$ cat src/rtl/cacheline_adaptor.sv
// Purpose : bridges a 256-bit cacheline pmem port onto a 4-beat x 64-bit DRAM burst port.
// Latency : request sampled in IDLE, beats follow from the next cycle, pmem_resp one cycle after the last beat.
// Backpressure: DRAM stalls by holding mem_resp low; the cache holds pmem_read/pmem_write until pmem_resp.
//
// Ports:
//   clk, rst                 single rising-edge clock, synchronous active-high reset
//   pmem_read/pmem_write     line requests from the cache (write wins if both are high)
//   pmem_address/pmem_wdata  line address (offset bits ignored) and write line
//   pmem_rdata/pmem_resp     read line and one-cycle completion pulse
//   mem_read/mem_write       DRAM burst strobes, held for the whole burst
//   mem_address              line-aligned burst address
//   mem_wdata/mem_rdata      current write/read beat
//   mem_resp                 DRAM beat handshake, one beat per high cycle
module cacheline_adaptor #(
    parameter int LINE_WIDTH  = 256,
    parameter int BURST_WIDTH = 64
) (
    input  logic                   clk,
    input  logic                   rst,
    input  logic                   pmem_read,
    input  logic                   pmem_write,
    input  logic [31:0]            pmem_address,
    input  logic [LINE_WIDTH-1:0]  pmem_wdata,
    output logic [LINE_WIDTH-1:0]  pmem_rdata,
    output logic                   pmem_resp,
    output logic                   mem_read,
    output logic                   mem_write,
    output logic [31:0]            mem_address,
    output logic [BURST_WIDTH-1:0] mem_wdata,
    input  logic [BURST_WIDTH-1:0] mem_rdata,
    input  logic                   mem_resp
);

    localparam int BEATS    = LINE_WIDTH / BURST_WIDTH;
    localparam int CNT_W    = (BEATS > 1) ? $clog2(BEATS) : 1;
    localparam int OFFSET_W = $clog2(LINE_WIDTH / 8);
    localparam logic [CNT_W-1:0] LAST_BEAT = CNT_W'(BEATS - 1);

    typedef enum logic [1:0] {
        IDLE  = 2'd0,
        READ  = 2'd1,
        WRITE = 2'd2,
        DONE  = 2'd3
    } state_t;

    state_t                  state;
    logic [CNT_W-1:0]        beat_cnt;
    logic [LINE_WIDTH-1:0]   wdata_q;

    // Offset bits inside the line never reach DRAM; bursts are always line aligned.
    logic unused_addr_bits;
    assign unused_addr_bits = ^pmem_address[OFFSET_W-1:0];

    // Read beats land directly in pmem_rdata, so it doubles as the line buffer and
    // keeps the previous line until the next read's first beat overwrites slice 0.
    always_ff @(posedge clk) begin
        if (rst) begin
            state       <= IDLE;
            beat_cnt    <= '0;
            wdata_q     <= '0;
            pmem_rdata  <= '0;
            pmem_resp   <= 1'b0;
            mem_read    <= 1'b0;
            mem_write   <= 1'b0;
            mem_address <= '0;
        end else begin
            unique case (state)
                IDLE: begin
                    if (pmem_write) begin
                        mem_address <= {pmem_address[31:OFFSET_W], {OFFSET_W{1'b0}}};
                        wdata_q     <= pmem_wdata;
                        mem_write   <= 1'b1;
                        state       <= WRITE;
                    end else if (pmem_read) begin
                        mem_address <= {pmem_address[31:OFFSET_W], {OFFSET_W{1'b0}}};
                        mem_read    <= 1'b1;
                        state       <= READ;
                    end
                end

                READ: begin
                    if (mem_resp) begin
                        pmem_rdata[int'(beat_cnt) * BURST_WIDTH +: BURST_WIDTH] <= mem_rdata;
                        beat_cnt <= beat_cnt + 1'b1;
                        if (beat_cnt == LAST_BEAT) begin
                            mem_read  <= 1'b0;
                            pmem_resp <= 1'b1;
                            state     <= DONE;
                        end
                    end
                end

                WRITE: begin
                    if (mem_resp) begin
                        beat_cnt <= beat_cnt + 1'b1;
                        if (beat_cnt == LAST_BEAT) begin
                            mem_write <= 1'b0;
                            pmem_resp <= 1'b1;
                            state     <= DONE;
                        end
                    end
                end

                DONE: begin
                    // No request sampling here: a request still held from the
                    // finished transaction must not launch a duplicate burst.
                    pmem_resp <= 1'b0;
                    beat_cnt  <= '0;
                    state     <= IDLE;
                end

                default: state <= IDLE;
            endcase
        end
    end

    // Write beat follows the counter combinationally so each mem_resp advances to the next slice.
    always_comb begin
        mem_wdata = '0;
        if (state == WRITE) begin
            mem_wdata = wdata_q[int'(beat_cnt) * BURST_WIDTH +: BURST_WIDTH];
        end
    end

endmodule

$ cat config.mk
export PLATFORM = ihp-sg13g2
export DESIGN_NAME = cacheline_adaptor
export DESIGN_NICKNAME = d
export VERILOG_FILES = /design/src/rtl/cacheline_adaptor.sv
export SDC_FILE = /design/constraint.sdc
export NUM_CORES = 1
export LEC_CHECK = 0
export ABC_AREA = 0
export ABC_CLOCK_PERIOD_IN_PS = 3200
export BUFFER_PORTS_ARGS = -buffer_cell sg13g2_buf_2
export CAP_MARGIN = 10
export CORE_MARGIN = 24
export CORE_UTILIZATION = 45
export CTS_CLUSTER_DIAMETER = 200
export DETAILED_ROUTE_END_ITERATION = 7
export MAX_ROUTING_LAYER = Metal4
export PLACE_DENSITY_LB_ADDON = 0.3
export SYNTH_ARGS = -nofsm -noshare
export SYNTH_HDL_FRONTEND = slang
export SYNTH_SLANG_ARGS = --single-unit
export TNS_END_PERCENT = 10
$ cat constraint.sdc
create_clock -name clk -period 3.2 [get_ports clk]
set_input_delay 0.32 -clock clk [delete_from_list [all_inputs] [get_ports clk]]
set_output_delay 0.32 -clock clk [all_outputs]
set_load 0.03 [all_outputs]
==> results of run 1 <==
[worst max path at each step]
stage	start	end	cells after the start
floorplan	beat_cnt[0]	mem_wdata[10]	5
global placement	beat_cnt[0]	mem_wdata[8]	6
detailed placement	beat_cnt[0]	mem_wdata[16]	6
CTS	beat_cnt[0]	mem_wdata[16]	6
global route	beat_cnt[0]	mem_wdata[16]	6
finish	beat_cnt[0]	mem_wdata[17]	6
[layout make-up]
cell class                      count  area, um2  share of cell area [%]
Sequential cell                   546      26700                    41.5
Clock buffer                       98       4450                    6.89
Inverter                            5       27.2                  0.0422
Multi-Input combinational cell   1589      18600                    28.9
Tie cell                          551       4000                    6.20
Timing Repair Buffer             1167      10600                    16.5
[metrics by stage]
stage | util, % | hold WS [ns] | instance area, um2
after detailed placement | 54.7 | 0.269 | 58500
final | 60.3 | 0.150 | 64500
after global placement | 54.7 | 0.267 | 58500
after floorplan | - | 0.283 | 52700
after global routing | 60.3 | 0.00267 | 64500
after CTS | 58.9 | 0.0723 | 62900
[power by group]
part           internal, uW  total, uW  switching [uW]
clock network          4440       6600            2150
logic                   585       1390             800
registers              9550       9640            84.3
[worst max-delay path, cell delays in order (launching register included)]
cell and delay [ns]:
dfrbpq_1 0.26, buf_1 0.35, buf_1 0.29, buf_1 0.37
mux4_1 0.31, and2_1 0.10, buf_2 0.13
[kinds of logic after synthesis]
group | Yosys count
and+or+nand+nor | 691
AOI/OAI and AO/OA | 578
DFF | 546
muxes | 320
buffers and inverters | 263
other | 2
[metal layers]
layer   part of all wire, %  vias up  track usage (%)
Metal3                   48      435             19.9
Metal2                   49    10200             25.1
Metal5                    0        -                -
Metal1                    -    11500                -
Metal4                  2.2        0            0.148
[cells in the final DEF, fill, tap and decap left out, types with 4 or more instances in the layout]
master | Yosys | final
buf_2 | 94 | 708
and2_1 | 64 | 64
dfrbpq_1 | 546 | 546
inv_1 | 5 | 5
buf_16 | 8 | 98
or2_1 | 4 | 4
nor2_1 | 5 | 5
o21ai_1 | 287 | 287
tiehi | 1 | 546
mux4_1 | 64 | 64
mux2_1 | 256 | 256
a21oi_1 | 288 | 288
dlygate4sd3_1 | 0 | 95
buf_1 | 66 | 362
nand3_1 | 284 | 284
nor2b_1 | 323 | 323
tielo | 1 | 5
[synth_stat cells, types with 5 or more instances]
library cell / count / area, um2
buf_4: 61 / 885
inv_1: 5 / 27.2
nor2_1: 5 / 36.3
a21oi_1: 288 / 2610
mux2_1: 256 / 4640
and2_1: 64 / 581
buf_2: 94 / 853
dfrbpq_1: 546 / 26700
mux4_1: 64 / 2440
nor2b_1: 323 / 2930
nand3_1: 284 / 2580
buf_16: 8 / 363
o21ai_1: 287 / 2600
buf_8: 29 / 684
buf_1: 66 / 479
[state kept, by name, summed over array words and instances (netlist names)]
signal and cells:
pmem_rdata 256, wdata_q 256, mem_address 27, beat_cnt 2, state 2, mem_read 1
mem_write 1, pmem_resp 1
==> flow_summary.ini, run 1 <==
[clock_tree]
ctsResizeCount = 0
postCtsHoldBufs = 0
path_clk_slew_ns = 0.03
clockBufferDepth = 3
cts_root_buf = buf_16
clock_latency_ns = 0.36
cts_setup_buffers = 0
htreeDepth = 4
cts_tree = done
cts_num_sinks = 546
numCtsBuffers = 86

[drt]
wl_um = 129000
drt_pre_antenna_iters = 4
post-route-drc-count = 0
antenna_left = 0
route.metal4.wl_um = 2840
via_count = 22200
wl_metal2_um = 63900
viasPerCell = 5.61
first_iter_violations = 1128
detail_route.wl_per_cell_um = 32.7
wl_metal3_um = 62500

[setup_path]
crit-reg2reg-launch = state[0]
ff2ff_path_depth = 6
cp.arrival_ns = 2.17
regToRegEndpoint = pmem_rdata[198]
crit_fanout = 7
cp.required_ns = 2.88
end_kind = output port
criticalPathCategory = flop to output port
timing.reg2reg.setup_slack_ns = 1.28
cp-start-kind = flop

[placed_design]
place.gp.congestion = 0.794
hpwl_um = 103000
dp_slack_ns = 1.08
portBuffers = 701
dpl.cell_count = 3763

[hold_path]
min_path_cells = 3
min_to = wdata_q[62]
hold_class = input pin to flop
worstHoldStart = pmem_wdata[62]

[die]
start_util_pct = 45.6
fp.dieH_um = 377
coreArea_mm2 = 0.107
fp-row-count = 86
dieArea_mm2 = 0.142
ioPinCount = 712
nWellTaps = 0
die_width_um = 377

[synth]
synth_compound_area_share_pct = 10.8
synth_cell_types = 29
synthesis.instances = 2400
seq_area_frac_synth_pct = 54.9
syn-cell-area_mm2 = 0.0487
synth_flop_cell = dfrbpq_1
yosysWarnings = 1
synth_xor_area_share_pct = 0
muxShareOfSynthArea_pct = 14.5
synthSimpleGateAreaFrac_pct = 12.9
postSynthAreaPerCell_um2 = 20.3
synth_comb_area_leader = multiplexers
synth-seq-cells = 546

[timing]
hold_violations = 0
drv_fanout = 1
tns_ns = 0
post-route-period-util_pct = 77.8
fin_ws_ns = 0.709
relSlewSlack_pct = 80.4
drv_slew = 0
setup_viol = 0
worstMarginPinSlew_ns = 0.491
clock_skew_ns = 0.0241
rsz0062_at_grt = false
fmax_mhz = 401
min_period_ns = 2.49

[power]
powerDensity_mw_per_mm2 = 273
leakage_uw = 3.09
ir_drop_mv = 3.94
p_total_uw = 17600

[global_routing]
grt_max_degree = 17
overflow = 0
antenna_found_initial = 0
grt_pass1_wl_um = 180000
grtUsageTotal_pct = 15.4
grt_pass1_vias = 23100

[cells_and_area]
fin_nets = 4303
diodes = 0
area_delta_synth_final_pct = 32.5
final_cells = 3956
drive_above_1_share_pct = 20.5
fillers = 5419

[status]
violations = max-fanout violations
status = finished, violations left

[job]
maxCapViolCount = 0
No activity file was read; power rests on OpenSTA's default activity.
==> run 2: changes to the inputs <==
ABC_AREA = 1   (was 0)
ABC_CLOCK_PERIOD_IN_PS = 2200   (was 3200)
clock period = 2.2 ns   (was 3.2 ns; I/O delays follow)
==> run 2 against run 1 <==
Synthesized cell count grew 10%; register-to-register slack got worse by 0.78 ns; critical endpoint is now mem_wdata[52]; the flow still finishes with violations (max-fanout violations); hold slack got worse by 0.050 ns.
==> flow_summary.ini, run 2 <==
[status]
status = finished, violations left
violations = max-fanout violations

[global_routing]
antenna_found_initial = 0
overflow = 0
grt_pass1_wl_um = 175000
grtUsageTotal_pct = 15.6
grt_max_degree = 17
grt_pass1_vias = 22900

[synth]
synth_compound_area_share_pct = 20.6
muxShareOfSynthArea_pct = 0
yosysTopAreaCellShare_pct = 57.9
synth_flop_cell = dfrbpq_1
yosysMostFrequentCell = dfrbpq_1
synth_xor_area_share_pct = 0.0314
postSynthAreaPerCell_um2 = 17.5
syn-cell-area_mm2 = 0.0462
synth_top_area_cell = dfrbpq_1
synth_comb_area_leader = compound AO/OA/AOI/OAI gates
synthSimpleGateAreaFrac_pct = 9.07
synthesis.instances = 2642
synth-seq-cells = 546
seq_area_frac_synth_pct = 57.9
synth_cell_types = 24
synthTopCellsByCount = dfrbpq_1, a21oi_1, inv_1, o21ai_1, nor2_1
yosysWarnings = 1
yosys-top-cells-area = dfrbpq_1, a21oi_1, o21ai_1

[cells_and_area]
diodes = 0
top_regs = pmem_rdata x256, wdata_q x256, mem_address x27
final_util_pct = 62.5
drive_above_1_share_pct = 22.3
fin_nets = 4656
area_delta_synth_final_pct = 37.5
mostFrequentLayoutCells = buf_2, dfrbpq_1, tiehi
final_cells = 4309
layout_commonest_cell = buf_2

[die]
start_util_pct = 45.4
fp.dieH_um = 368
fp-row-count = 84
coreArea_mm2 = 0.102
nWellTaps = 0
die_width_um = 368
ioPinCount = 712
dieArea_mm2 = 0.136

[power]
powerDensity_mw_per_mm2 = 488
pwr-share-comb_pct = 16.2
leakage_uw = 2.85
switchingPower_uw = 7020
switching_share_pct = 22.6
p_seq_share_pct = 53.0
p_clk_share_pct = 30.8
p_int_uw = 24000
ir_drop_mv = 7.93
p_total_uw = 31000

[setup_path]
startpoint = beat_cnt[0]
timing.reg2reg.setup_slack_ns = 0.50
end_kind = output port
cp-start-kind = flop
regToRegEndpoint = pmem_rdata[86]
worstSetupEndpoint = mem_wdata[52]
crit_fanout = 8
ff2ff_path_depth = 9
criticalPathCategory = flop to output port
crit-reg2reg-launch = beat_cnt[0]
cp.arrival_ns = 1.86
cp.required_ns = 1.98

[clock_tree]
cts_num_sinks = 546
path_clk_slew_ns = 0.03
clockBufferDepth = 3
cts_root_buf = buf_16
numCtsBuffers = 86
htreeDepth = 4
cts_tree = done
clock_latency_ns = 0.37

[timing]
rsz0062_at_grt = true
drv_slew = 0
worstMarginPinSlew_ns = 0.419
fin_ws_ns = 0.116
drv_fanout = 1
post-route-period-util_pct = 94.7
fmax_mhz = 480
hold_violations = 0
tns_ns = 0
setup_viol = 0
clock_skew_ns = 0.0427
min_period_ns = 2.08
relSlewSlack_pct = 83.3

[drt]
via_count = 23600
antenna_left = 0
post-route-drc-count = 0
first_iter_violations = 1306
detail_route.wl_per_cell_um = 30.1
viasPerCell = 5.47
wl_um = 130000
drt_pre_antenna_iters = 5

[placed_design]
place.gp.congestion = 0.816
dp_slack_ns = 0.408
hpwl_um = 100000
dpl.cell_count = 4014
portBuffers = 701

[job]
maxCapViolCount = 0

[hold_path]
hold_class = input pin to flop
[run 2: worst min-delay path by stage]
stage	startpoint	endpoint	cells past startpoint
finish	pmem_wdata[210]	wdata_q[210]	3
global route	mem_rdata[25]	pmem_rdata[25]	3
CTS	pmem_wdata[7]	wdata_q[7]	3
detailed placement	mem_address[20]	mem_address[20]	2
global placement	pmem_rdata[24]	pmem_rdata[24]	2
floorplan	wdata_q[64]	wdata_q[64]	2
[run 2: logic make-up (layout without fill, tap and decap cells)]
kind of cell	count (synthesis)	in the layout
other	2	551
DFF	546	546
AOI/OAI and AO/OA	1023	1023
and+or+nand+nor	418	418
xor gates and xnor gates	1	1
buffers and inverters	652	1770
[run 2: per-layer routing]
layer   routed length [um]  vias up  track usage [%]
Metal3               59800      835             19.8
Metal5                   0        -                -
Metal1                   -    12000                -
Metal2               62500    10700             25.6
Metal4                7190        0            0.478
[run 2: power groups by stage]
| stage | clock network (uW) | registers (uW) | logic [uW] |
|---|---|---|---|
| after floorplan | 0 | 16800 | 3000 |
| after global placement | 0 | 16500 | 4590 |
| after detailed placement | 0 | 16500 | 4670 |
| after CTS | 9620 | 16400 | 4700 |
| after global routing | 9990 | 16500 | 5510 |
| final | 9560 | 16400 | 5020 |
[run 2: layout make-up]
class | count | area [um2]
tie cells | 551 | 4000
clock buffers | 98 | 4450
repair buffers | 1248 | 12300
fillers | 5027 | 38200
inverters | 424 | 2310
multi-input cells | 1442 | 13700
flip-flops and latches | 546 | 26700
[run 2: per-stage QoR]
stage	hold WS (ns)	cell area, um2
CTS	0.0108	60300
detailed placement	0.277	55800
floorplan	0.266	50200
global route	0.00518	63500
global placement	0.273	55800
finish	0.101	63500
[run 2: repair_timing]
action | in CTS | in global routing
hold buffers | 0 | 197
pin swaps | 0 | 0
endpoints found under the hold margin | 0 | 220
setup buffers | 0 | 0
setup endpoints to repair | 8 | 11
gates resized for setup | 1 | 3
[run 2: critical path: stages, from the launching register on]
cell,delay [ns]
dfrbpq_1,0.24
nand2_1,0.12
inv_1,0.30
buf_2,0.22
buf_1,0.22
a22oi_1,0.15
a21oi_1,0.13
buf_2,0.15
